### src/rtl/csa_resolve.sv
// Pipelined carry-propagate adder that turns a carry-save pair into one binary word.
// Each stage resolves one CHUNK-bit segment and hands its carry to the next stage.
// All stages share a single stall enable, so the pipe advances or holds as a whole.
module csa_resolve #(
    parameter int unsigned SIZE  = 36,
    parameter int unsigned CHUNK = 12
) (
    input  logic            clk,
    input  logic            rstn,
    input  logic            in_valid,
    output logic            in_ready,
    input  logic [SIZE-1:0] in_a,
    input  logic [SIZE-1:0] in_b,
    output logic            out_valid,
    input  logic            out_ready,
    output logic [SIZE-1:0] out_sum,
    output logic            out_cout
);

    localparam int unsigned NSTG = (SIZE + CHUNK - 1) / CHUNK;
    localparam int unsigned W1   = SIZE + 1;

    // Lowest bit of segment j.
    function automatic int unsigned seg_lo(input int unsigned j);
        return j * CHUNK;
    endfunction

    // One past the highest bit of segment j; the last segment may be narrower.
    function automatic int unsigned seg_hi(input int unsigned j);
        return ((j * CHUNK + CHUNK) < SIZE) ? (j * CHUNK + CHUNK) : SIZE;
    endfunction

    // a_q[j]: result segments 0..j plus operand-a segments above j.
    logic [NSTG-1:0][SIZE-1:0] a_q, a_d;
    logic [NSTG-1:0]           c_q, c_d;
    logic [NSTG-1:0]           v_q, v_d;

    // Inputs seen by each stage: stage 0 from the ports, stage j from stage j-1.
    logic [NSTG-1:0][SIZE-1:0] pa, pb;
    logic [NSTG-1:0]           pc, pv;

    logic [NSTG-1:0][W1-1:0]   mask_c, full_c;
    logic                      en_c;

    // Single global stall enable; the only combinational handshake path.
    assign en_c     = !v_q[NSTG-1] || out_ready;
    assign in_ready = en_c;

    assign pa[0] = in_a;
    assign pb[0] = in_b;
    assign pc[0] = 1'b0;
    assign pv[0] = in_valid;

    if (NSTG > 1) begin : g_chain
        // Operand b is only needed until its last segment is consumed.
        logic [NSTG-2:0][SIZE-1:0] b_q;

        // Delay-line for the untouched b operand.
        always_ff @(posedge clk) begin
            if (!rstn) begin
                b_q <= '0;
            end else if (en_c) begin
                b_q <= pb[NSTG-2:0];
            end
        end

        assign pa[NSTG-1:1] = a_q[NSTG-2:0];
        assign pb[NSTG-1:1] = b_q;
        assign pc[NSTG-1:1] = c_q[NSTG-2:0];
        assign pv[NSTG-1:1] = v_q[NSTG-2:0];
    end

    // Per-stage segment add: replace segment j of the word with a_j + b_j + c_j.
    always_comb begin
        a_d    = a_q;
        c_d    = c_q;
        v_d    = v_q;
        mask_c = '0;
        full_c = '0;
        for (int unsigned j = 0; j < NSTG; j++) begin
            mask_c[j] = (W1'(1) << seg_hi(j)) - (W1'(1) << seg_lo(j));
            full_c[j] = ({1'b0, pa[j]} & mask_c[j])
                      + ({1'b0, pb[j]} & mask_c[j])
                      + (W1'(pc[j]) << seg_lo(j));
            a_d[j]    = (pa[j] & ~(mask_c[j][SIZE-1:0]))
                      | (full_c[j][SIZE-1:0] & mask_c[j][SIZE-1:0]);
            c_d[j]    = |(full_c[j] & (W1'(1) << seg_hi(j)));
            v_d[j]    = pv[j];
        end
    end

    // Stage registers: clear on reset, advance together when enabled, else hold.
    always_ff @(posedge clk) begin
        if (!rstn) begin
            a_q <= '0;
            c_q <= '0;
            v_q <= '0;
        end else if (en_c) begin
            a_q <= a_d;
            c_q <= c_d;
            v_q <= v_d;
        end
    end

    assign out_valid = v_q[NSTG-1];
    assign out_sum   = a_q[NSTG-1];
    assign out_cout  = c_q[NSTG-1];

endmodule
### config.mk
export PLATFORM = ihp-sg13g2
export DESIGN_NAME = csa_resolve
export DESIGN_NICKNAME = d
export VERILOG_FILES = /design/src/rtl/csa_resolve.sv
export SDC_FILE = /design/constraint.sdc
export NUM_CORES = 1
export LEC_CHECK = 0
export BUFFER_PORTS_ARGS = -buffer_cell sg13g2_buf_2
export CORE_UTILIZATION = 58
export DETAILED_ROUTE_END_ITERATION = 10
export PLACE_DENSITY = 0.82
export SYNTH_ARGS = -nofsm -noshare
export SYNTH_HDL_FRONTEND = slang
export SYNTH_SLANG_ARGS = --single-unit
### constraint.sdc
create_clock -name clk -period 2.05 [get_ports clk]
set_input_delay 0.205 -clock clk [delete_from_list [all_inputs] [get_ports clk]]
set_output_delay 0.205 -clock clk [all_outputs]
set_load 0.005 [all_outputs]
# After elaboration in Yosys (flattened, before gate mapping)
# Index checks and enable logic that the tools add are counted.
[word_totals] out_inout_bits=39 reg_bits=186 in_bits=76
[classes] n_addsub=5 bitwise=3 n_reduce_logical=2
[op_table] op="36-bit by 36-bit adder with 37-bit output" count=1
[op_table] op="37-bit by 25-bit adder with 37-bit output" count=1
[op_table] op="24-bit by 36-bit OR with 36-bit output" count=1
[op_table] op="36-bit by 12-bit OR with 36-bit output" count=1
[op_table] op="36-bit by 24-bit OR with 36-bit output" count=1
[op_table] op="24-bit by 24-bit adder with 25-bit output" count=1
[op_table] op="25-bit by 13-bit adder with 25-bit output" count=1
[op_table] op="12-bit by 12-bit adder with 13-bit output" count=1
[op_table] op="1-bit logical NOT" count=1
[op_table] op="1-bit logical OR" count=1

# Logic depth before layout (Yosys ltp)
# Gate-level depths: netlist of run 1.
[logic_depth] ltp_word=3 depth_mapped=12

# Worst setup path before layout of run 1
# No wires, ideal clock.
[synth_timing] path_type="input to register" startpoint="input in_b[0]" endpoint="register a_q[10] (netlist name)" slack_ps=532 required_time_ps=1924 setup_ps=126 path_stages=10 t_arrival_ps=1391 path_cell_list="a21oi_2 > o21ai_1 > a221oi_1 > a221oi_1 > or3_1 > a221oi_1 > nand3b_1 > and3_1 > o21ai_1 > a21oi_1"
[synth_between] elab_chain_len=2
[synth_lines] element="start, declared" line="13" text="input logic [SIZE-1:0] in_b,"
[synth_lines] element="12-bit by 12-bit adder with 13-bit output" line="83" text="+ ({1'b0, pb[j]} & mask_c[j])"
[synth_lines] element="36-bit by 12-bit OR with 36-bit output" line="86" text="| (full_c[j][SIZE-1:0] & mask_c[j][SIZE-1:0]);"
[synth_lines] element="end signal, assigned" line="95" text="a_q <= '0;"
[synth_lines] element="end signal, assigned" line="99" text="a_q <= a_d;"
[synth_lines] element="end, declared" line="34" text="logic [NSTG-1:0][SIZE-1:0] a_q, a_d;"
# No other way between the ends.
# A chain may end at the register's enable or synchronous reset.

# Worst setup path in the final report of run 1
[layout_timing] startpoint="register a_q[13] (netlist name)" endpoint="register a_q[59] (netlist name)"
[layout_between] elab_chain_len=3
[layout_lines] element="24-bit by 24-bit adder with 25-bit output" line="83"
[layout_lines] element="25-bit by 13-bit adder with 25-bit output" line="84" text="+ (W1'(pc[j]) << seg_lo(j));"
[layout_lines] element="36-bit by 24-bit OR with 36-bit output" line="86"
# No other way between the ends.

==> flow_summary_export.csv, run 1 <==
group,metric,value,unit
synthesis,syn_area,14400,um^2
synthesis,synthTopCellsByArea,"dfrbpq_1, nand2_1, a21oi_1",
cells_and_area,multi_input_area,6190,um^2
sta,clock.fmax,0.548,GHz
setup_path,arrival,2.07,ns
sta,finalHoldViolCount,0,
grt,overflow,0,
setup_path,cp_max_fo,6,
floorplan,rows,41,
synthesis,syn_inst,959,
cells_and_area,final_layout_size_suffix_gt1_share,13.0,%
status,violations,"max-fanout violations",
placed_design,dp_hpwl,18900,um
synthesis,ys_types,28,
setup_path,slowest_delay,0.25,ns
clocking,cts_tree,"built",
clocking,cts-resized-gates,0,
clocking,cts_setup_buffers,0,
power,power.density,445,nW/um^2
sta,slew_headroom,88.3,%
floorplan,dieArea,37000,um^2
clocking,h-tree-depth,5,
sta,setup-tns-final,0,ns
drt,wl_per_cell,20.2,um
synthesis,yosysWarningCount,1,
placed_design,place_congestion,0.497,
sta,setup_slack,0.225,ns
drt,vias,6736,
drt,wl,25900,um
sta,fanout_violations,1,
job,maxCapViolations,0,
drt,drt-initial-drc-count,316,
cells_and_area,areaGrowthSynthToFinish,27.4,%
cells_and_area,nets,1350,
floorplan,taps,0,
clocking,cts_made_buffers,49,
hold_path,hold_path.class,"input port to flop",
placed_design,post-place-ws,0.208,ns
power,p_leak,496,nW
cells_and_area,diodes,0,
clocking,clock_latency,0.37,ns
setup_path,cp_slowest_cell,"dfrbpq_1",
setup_path,worst_setup_path_end_kind,"flop",
synthesis,synth_top_area_share,51.1,%
floorplan,ios,115,
setup_path,crit_chain,"a221oi_1 > o21ai_1 > a22oi_1 > o21ai_1 > a221oi_1 > nor2_1 > mux2_1 > nor3_1 > nand2b_1",
setup_path,required,2.30,ns
cells_and_area,regArea,7350,um^2
setup_path,crit_type,"flop to flop",
synthesis,avgSynthCellArea,15.0,um^2
floorplan,start_util,59.1,%
cells_and_area,n_fill_cell,1092,
sta,rsz0062_at_grt,"no",
drt,ant_nets,0,
sta,finalSetupViolations,0,
drt,viasPerCell,5.25,
status,status,"finished with violations",
synthesis,synth_seq_cells,150,
placed_design,portBuffers,114,
clocking,hold_buffers,20,
setup_path,cp_top_family,"compound AO/OA/AOI/OAI gates",
grt,grt_pass1_vias,6999,
drt,drtPass1Iterations,4,
sta,worst_pin_slew,0.294,ns
sta,slew_viol_final,0,
power,max-vdd-ir-drop,7.31,mV
clocking,clockRootBuffer,"buf_8",
synthesis,ys_seq_area_share,51.1,%
sta,layout_min_cycle_time,1.83,ns
grt,grt_antenna_before_repair,0,
synthesis,yosysTopAreaCell,"dfrbpq_1",
grt,grt_usage,9.52,%
floorplan,design.core.area,24300,um^2
sta,min_period_over_period,89.0,%
drt,drc,0,
setup_path,crit_path_start_kind,"flop",
clocking,clock-sinks,150,
floorplan,die_x,192,um
grt,grt_pass1_wl,41900,um
floorplan,die_h,192,um
sta,fin_skew,0.00837,ns
setup_path,crit_buf_inv,0,
clocking,clk_pin_slew,0.03,ns
clocking,cts_max_path_buffers,3,
grt,grt_start_max_net_pins,17,
[state kept, by name (all words and copies together) (netlist names)]
name / flops
out_sum: 36
a_q: 72
g_chain.b_q: 36
c_q: 3
v_q: 3
[synth_stat cells]
master	instances
tiehi	1
nand4_1	1
a21oi_1	147
and2_1	10
and3_2	1
xor2_1	18
nor2b_1	3
nor4_1	5
buf_1	105
buf_4	1
dfrbpq_1	150
nand3_1	7
or2_1	6
mux2_1	1
nor3_1	25
and3_1	2
a21oi_2	1
nand2_1	278
nor2_1	67
a221oi_1	10
inv_1	10
nand2b_1	6
a22oi_1	5
o21ai_1	30
nand3b_1	2
a21o_1	10
or3_1	8
xnor2_1	49
[tightest hold or removal path: cells and delay by family]
kind / cells / cell delay (ns)
AO/OA/AOI/OAI: 1 / 0.05
buffers and inverters: 1 / 0.06
AND/OR/NAND/NOR: 1 / 0.03
[cells in the final DEF (no fill, tap or decap), drive strengths merged, types with 2 or more instances in the layout]
cell and instances:
nand3b 2, and3 3, nand3 7, a22oi 5, nand2b 6, nor2 67, dlygate4sd3 28, and2 10
or3 8, a221oi 10, tiehi 150, buf 242, a21o 10, xor2 18, nor4 5, nor2b 3
a21oi 148, nor3 25, xnor2 49, inv 20, nand2 278, dfrbpq 150, or2 6, o21ai 30
[cell type report]
cell class | count | area share, %
timing repair buffer | 221 | 11.3
tie | 150 | 5.95
multi-input combinational | 692 | 33.8
clock inverter | 10 | 0.297
sequential | 150 | 40.1
inverter | 10 | 0.297
clock buffer | 49 | 8.22
[metrics by stage]
step / power, mW / utilization [%] / hold slack, ns / std cells / instance area, um^2
finish: 8.15 / 75.3 / 0.0134 / 1282 / 18300
global route: 8.41 / 75.3 / 0.000164 / 1282 / 18300
CTS: 8.17 / 74.7 / 0.000100 / 1274 / 18200
detailed placement: 4.80 / 67.0 / 0.285 / 1195 / 16300
global placement: 4.78 / 67.0 / 0.281 / 1195 / 16300
floorplan: 4.63 / - / 0.271 / 1108 / 15500
[report_power, final]
part	switching, mW	total (mW)	internal [mW]
Clock	1.01	3.33	2.33
Sequential	0.0853	4.27	4.19
Combinational	0.288	0.544	0.255
[metal layers]
| layer | track usage (%) | routed length [um] |
|---|---|---|
| Metal3 | 14.3 | 10800 |
| Metal5 | 0 | 0 |
| Metal2 | 24.8 | 14600 |
| Metal4 | 0.157 | 564 |
[cell families (layout without fill, tap and decap cells)]
kind of cell           after synthesis  after routing  synth area share, %
AO/OA/AOI/OAI                      203            203                 13.5
other                                1            150               0.0505
multiplexers                         1              1                0.126
XOR/XNOR                            67             67                 6.77
AND/OR/NAND/NOR                    421            421                 22.6
flip-flops                         150            150                 51.1
buffers and inverters              116            290                 5.78
[final timing paths]
| check | startpoint | cells after the start | slack [ns] | to |
|---|---|---|---|---|
| worst max-delay path | a_q[13] | 9 | 0.22 | a_q[59] |
| worst min-delay path | in_b[20] | 3 | 0.01 | g_chain.b_q[20] |
| worst max register to register | a_q[13] | 9 | 0.22 | a_q[59] |
| worst min register to register | a_q[40] | 2 | 0.29 | out_sum[4] |
No activity file was read; power rests on OpenSTA's default activity.
==> run 2, diff against run 1 <==
ABC_AREA = 1   (was default)
CAP_MARGIN = 20   (was default)
PLACE_DENSITY = 0.83   (was 0.82)
SKIP_LAST_GASP = 1   (was default)
==> run 2 against run 1 <==
  * The run still ends with max-fanout violations unresolved
  * Die area decreased by 3.3%
  * Worst setup slack improved by 0.26 ns
  * Cell area decreased by 4.9%
  * First-iteration DRC count decreased by 24%
  * Clock power about the same
  * Synthesized cell count decreased by 8.6%
  * Critical endpoint is now a_q[58]
  * Largest cell class unchanged
  * Largest power group unchanged
  * Highest routed layer unchanged
==> flow_summary_export.csv, run 2 <==
group,metric,value,unit
status,status,"finished with violations",
status,violations,"max-fanout violations",
synthesis,synth_most_common_cell,"a21oi_1",
grt,grt_pass1_vias,6311,
sta,setup_slack,0.489,ns
setup_path,crit_buf_inv,0,
synthesis,yosysTopAreaCell,"dfrbpq_1",
cells_and_area,areaGrowthSynthToFinish,26.3,%
clocking,cts_setup_buffers,0,
power,max-vdd-ir-drop,5.59,mV
floorplan,dieArea,35800,um^2
grt,grt_start_max_net_pins,17,
sta,rsz0062_at_grt,"no",
cells_and_area,final_area,17400,um^2
drt,drtPass1Iterations,4,
placed_design,dp_hpwl,17500,um
setup_path,crit_chain,"xnor2_1 > xnor2_1 > nand2_2 > nand2_2 > nand2_2 > nand2_2 > nand2_2 > nand2_2 > nand2_2 > nand2_2 > nand2_2 > o21ai_1 > nand3_1 > nand2_2 > xnor2_1 > a21oi_2",
setup_path,crit_type,"flop to flop",
synthesis,yosysWarningCount,1,
sta,fanout_violations,1,
drt,vias,6047,
synthesis,synth_seq_cells,150,
placed_design,place_congestion,0.523,
drt,viasPerCell,5.08,
placed_design,portBuffers,114,
setup_path,crit_path_frequent_cell,"nand2_2",
synthesis,synth_common_cells,"a21oi_1, o21ai_1, dfrbpq_1",
job,maxCapViolations,0,
floorplan,ios,115,
power,p_leak,488,nW
drt,metal2_length,13000,um
cells_and_area,final_cell_mix,"a21oi_1, o21ai_1, dfrbpq_1, tiehi, buf_2",
floorplan,start_util,59.4,%
sta,clock.fmax,0.640,GHz
synthesis,synth_top_area_share,53.3,%
synthesis,ys_seq_area_share,53.3,%
clocking,h-tree-depth,5,
placed_design,post-place-ws,0.458,ns
synthesis,synthTopCellsByArea,"dfrbpq_1, a21oi_1, o21ai_1",
placed_design,dpl-instance-area,15900,um^2
drt,drc,0,
setup_path,cp_slowest_cell,"dfrbpq_1",
sta,finalHoldViolCount,0,
sta,min_period_over_period,76.2,%
floorplan,taps,0,
floorplan,die_h,189,um
cells_and_area,nets,1258,
grt,grt_antenna_before_repair,0,
power,power.density,472,nW/um^2
clocking,cts_max_path_buffers,3,
grt,overflow,0,
drt,wl_metal3,9620,um
clocking,cts_tree,"built",
setup_path,arrival,1.81,ns
synthesis,synthMuxAreaShare,0,%
hold_path,hold_path.class,"input port to flop",
setup_path,crit_path_start_kind,"flop",
grt,grt_usage,8.78,%
synthesis,ys_types,24,
setup_path,required,2.30,ns
cells_and_area,top_register,"a_q",
setup_path,cp_top_family,"simple AND/OR/NAND/NOR gates",
synthesis,syn_area,13800,um^2
synthesis,synthFlopType,"dfrbpq_1",
drt,drt-initial-drc-count,239,
sta,slew_viol_final,0,
drt,ant_nets,0,
cells_and_area,largest_reg_flops,72,
synthesis,synth_comb_area_leader,"compound AO/OA/AOI/OAI gates",
clocking,cts_made_buffers,49,
cells_and_area,final_layout_size_suffix_gt1_share,17.2,%
sta,fin_skew,0.00619,ns
synthesis,synth_compound_area_share,20.9,%
drt,highest_layer,"Metal4",
drt,wl_metal4,318,um
synthesis,avgSynthCellArea,15.7,um^2
sta,layout_min_cycle_time,1.56,ns
floorplan,design.core.area,23200,um^2
clocking,clk_pin_slew,0.03,ns
sta,worst_pin_slew,0.224,ns
sta,setup-tns-final,0,ns
clocking,clock_latency,0.37,ns
cells_and_area,final_common_cell,"a21oi_1",
drt,wl,22900,um
setup_path,cp_max_fo,3,
drt,wl_per_cell,19.2,um
synthesis,syn_inst,877,
sta,slew_headroom,91.1,%
floorplan,die_x,189,um
sta,finalSetupViolations,0,
setup_path,slowest_delay,0.20,ns
setup_path,worst_setup_path_end_kind,"flop",
clocking,clock-sinks,150,
clocking,cts-resized-gates,0,
synthesis,yosys.area_share.simple,9.25,%
power,power.total,8.21,mW
grt,grt_pass1_wl,37500,um
synthesis,synth_xor_area_share,8.10,%
clocking,hold_buffers,0,
floorplan,rows,40,
cells_and_area,diodes,0,
clocking,clockRootBuffer,"buf_8",
## run 2: report_power, final
part           switching (mW)  internal, mW
clock                   0.990          2.32
sequential             0.0777          4.24
combinational           0.333         0.251
## run 2: worst paths after layout
kind / from / depth (start not counted) / end / slack, ns
setup / recovery: g_chain.b_q[14] / 16 / a_q[58] / 0.49
hold / removal: in_b[22] / 3 / g_chain.b_q[22] / 0.04
setup reg to reg: g_chain.b_q[14] / 16 / a_q[58] / 0.49
hold reg to reg: out_sum[14] / 2 / out_sum[14] / 0.28
## run 2: layout make-up
cell class | instances | area [um^2]
clock buffer | 49 | 1500
inverter | 99 | 541
fill | 1005 | 5810
tie | 150 | 1090
sequential | 150 | 7350
multi-input combinational | 541 | 5270
clock inverter | 10 | 54.4
timing repair buffer | 191 | 1610
## run 2: worst reg2reg max path: stages (launching register included)
cell	delay, ns
dfrbpq_1	0.20
xnor2_1	0.11
xnor2_1	0.15
nand2_2	0.08
nand2_2	0.05
nand2_2	0.05
nand2_2	0.04
nand2_2	0.05
nand2_2	0.05
nand2_2	0.05
nand2_2	0.05
nand2_2	0.06
o21ai_1	0.14
nand3_1	0.14
nand2_2	0.06
xnor2_1	0.10
a21oi_2	0.07
## run 2: layer usage
metal | vias to the layer above | global-route usage (%)
Metal1 | 3432 | -
Metal2 | 2551 | 22.8
Metal3 | 64 | 13.3
Metal4 | 0 | 0.0874
Metal5 | - | 0
## run 2: stage by stage
stage | hold WS, ns | utilization [%] | cells
2_1_floorplan | 0.264 | - | 1026
6_report | 0.0429 | 75.0 | 1190
4_1_cts | 0.0238 | 75.0 | 1190
5_1_grt | 0.0170 | 75.0 | 1190
3_3_place_gp | 0.274 | 68.3 | 1131
3_5_place_dp | 0.279 | 68.3 | 1131
## run 2: cells by family (layout without fill, tap and decap cells)
logic type / count (synthesis) / in the layout
AOI/OAI and AO/OA: 316 / 316
other: 1 / 150
buffers and inverters: 185 / 349
and+or+nand+nor: 148 / 148
xor gates and xnor gates: 77 / 77
DFF: 150 / 150
==> run 3, diff against run 2 <==
clock period = 1.61 ns   (was 2.05 ns; I/O delays follow)
==> run 3 against run 2 <==
  * The flow finishes with violations (max-fanout violations, negative setup slack)
  * Cell count is 6.6% higher
  * Clock skew down 0.0014 ns
  * Critical path depth up 1
  * Non-clock buffer count is 78 higher
  * First-iteration DRC count rose by 60%
  * Critical path type unchanged
  * Largest power group unchanged
==> flow_summary_export.csv, run 3 (synthesized netlist as in run 2, its figures left out) <==
group,metric,value,unit
clocking,clockRootBuffer,"buf_8",
sta,worst_pin_slew,0.211,ns
cells_and_area,final-instance-count-excl-fill,1268,
grt,grt_usage,9.28,%
drt,wl_per_cell,19.6,um
grt,grt_pass1_vias,6490,
setup_path,worst_setup_path_end_kind,"flop",
placed_design,place_congestion,0.523,
clocking,cts_made_buffers,49,
drt,drtPass1Iterations,4,
setup_path,slowest_delay,0.19,ns
drt,wl_metal4,985,um
power,p_comb_share,8.0,%
cells_and_area,largest_reg_flops,72,
power,p_clk_share,40.0,%
cells_and_area,final_layout_size_suffix_gt1_share,17.4,%
floorplan,taps,0,
power,switchingPower,1.83,mW
cells_and_area,nets,1336,
grt,grt_start_max_net_pins,17,
placed_design,portBuffers,114,
setup_path,required,1.85,ns
job,maxCapViolations,0,
setup_path,crit_chain,"xnor2_1 > xnor2_1 > buf_1 > buf_1 > buf_1 > buf_1 > buf_1 > buf_1 > buf_1 > buf_1 > buf_1 > buf_1 > buf_1 > buf_1 > buf_1 > xnor2_1 > a21oi_1",
grt,use_metal4,0.350,%
status,violations,"max-fanout violations, negative setup slack",
power,p_int,8.75,mW
sta,fanout_violations,1,
drt,wl_metal3,9740,um
status,status,"finished with violations",
setup_path,arrival,1.91,ns
power,power.density,576,nW/um^2
floorplan,rows,40,
hold_path,hold_path.class,"input port to flop",
setup_path,crit_type,"flop to flop",
clocking,clock_latency,0.37,ns
drt,drc,0,
drt,ant_nets,0,
grt,overflow,0,
sta,clock.fmax,0.600,GHz
cells_and_area,areaGrowthSynthToFinish,33.3,%
power,max-vdd-ir-drop,8.69,mV
clocking,clock-sinks,150,
drt,vias,6482,
setup_path,crit_path_frequent_cell,"buf_1",
floorplan,die_x,189,um
sta,finalHoldViolCount,0,
sta,setup_slack,-0.0560,ns
grt,grt_pass1_wl,39400,um
sta,finalSetupViolations,1,
setup_path,cp_slowest_cell,"dfrbpq_2",
cells_and_area,final_cell_mix,"o21ai_1, a21oi_1, tiehi, dfrbpq_1, buf_2",
floorplan,dieArea,35800,um^2
clocking,clk_pin_slew,0.03,ns
clocking,h-tree-depth,5,
sta,fin_skew,0.00484,ns
floorplan,start_util,59.4,%
sta,slew_headroom,91.6,%
sta,layout_min_cycle_time,1.67,ns
cells_and_area,fin_util,79.1,%
clocking,cts_max_path_buffers,3,
placed_design,dp_hpwl,17500,um
setup_path,crit_path_start_kind,"flop",
drt,metal2_length,14100,um
drt,wl,24800,um
power,p_leak,450,nW
grt,top_usage_layer,"Metal2",
sta,rsz0062_at_grt,"yes",
power,seqPwrFrac,52.0,%
grt,grt_antenna_before_repair,0,
floorplan,ios,115,
floorplan,design.core.area,23200,um^2
grt,gr-usage-metal3,13.6,%
drt,viasPerCell,5.11,
placed_design,dp.cells,1135,
grt,metal2_usage,24.5,%
clocking,cts_tree,"built",
floorplan,die_h,189,um
cells_and_area,top_register,"a_q",
placed_design,post-place-ws,0.0465,ns
drt,drt-initial-drc-count,382,
sta,min_period_over_period,103,%
sta,setup-tns-final,-0.0560,ns
sta,slew_viol_final,0,
cells_and_area,diodes,0,
power,p_sw_share,17.3,%
setup_path,cp_max_fo,2,
## run 3: power by group through the flow
| stage | registers, mW | clock network [mW] | logic (mW) |
|---|---|---|---|
| finish | 5.50 | 4.23 | 0.851 |
| global route | 5.52 | 4.47 | 0.954 |
| CTS | 5.50 | 4.28 | 0.805 |
| detailed placement | 5.53 | 0 | 0.738 |
| global placement | 5.52 | 0 | 0.714 |
| floorplan | 5.50 | 0 | 0.526 |
## run 3: metrics by stage
stage	cell area [um^2]	power, mW	hold slack, ns
3_5_place_dp	15900	6.27	0.278
2_1_floorplan	14900	6.03	0.264
5_1_grt	18400	10.9	0.00569
3_3_place_gp	15900	6.24	0.275
4_1_cts	18100	10.6	0.000456
6_report	18400	10.6	0.0240
## run 3: cell type report
cell class | instances | area (um^2)
flip-flops and latches | 150 | 7360
multi-input cells | 541 | 5290
fillers | 919 | 4840
repair buffers | 269 | 2540
clock buffers | 49 | 1500
tie cells | 150 | 1090
inverters | 99 | 544
clock inverters | 10 | 54.4
## run 3: final timing paths
check | from | endpoint | slack (ns) | cells after the start
max | g_chain.b_q[14] | a_q[50] | -0.06 | 17
max reg2reg | g_chain.b_q[14] | a_q[50] | -0.06 | 17
min reg2reg | out_sum[13] | out_sum[13] | 0.28 | 2
min | in_b[12] | g_chain.b_q[12] | 0.02 | 3
## run 3: layer usage
metal	part of all wire, %	vias to the layer above
Metal5	0	-
Metal4	4.0	0
Metal3	39	129
Metal2	57	2762
Metal1	-	3591
## run 3: repair_timing
action | 4_1_cts | 5_1_grt
endpoints found under the setup margin | 0 | 7
setup buffers | 0 | 35
endpoints found under the hold margin | 38 | 1
gates resized for setup | 0 | 11
hold buffers | 38 | 1
## run 3: critical path: cells and delay by family, from the launching register on
family | cells | cell delay (ns)
AOI/OAI and AO/OA | 1 | 0.06
DFF | 1 | 0.19
xor gates and xnor gates | 3 | 0.36
buffers and inverters | 13 | 0.94
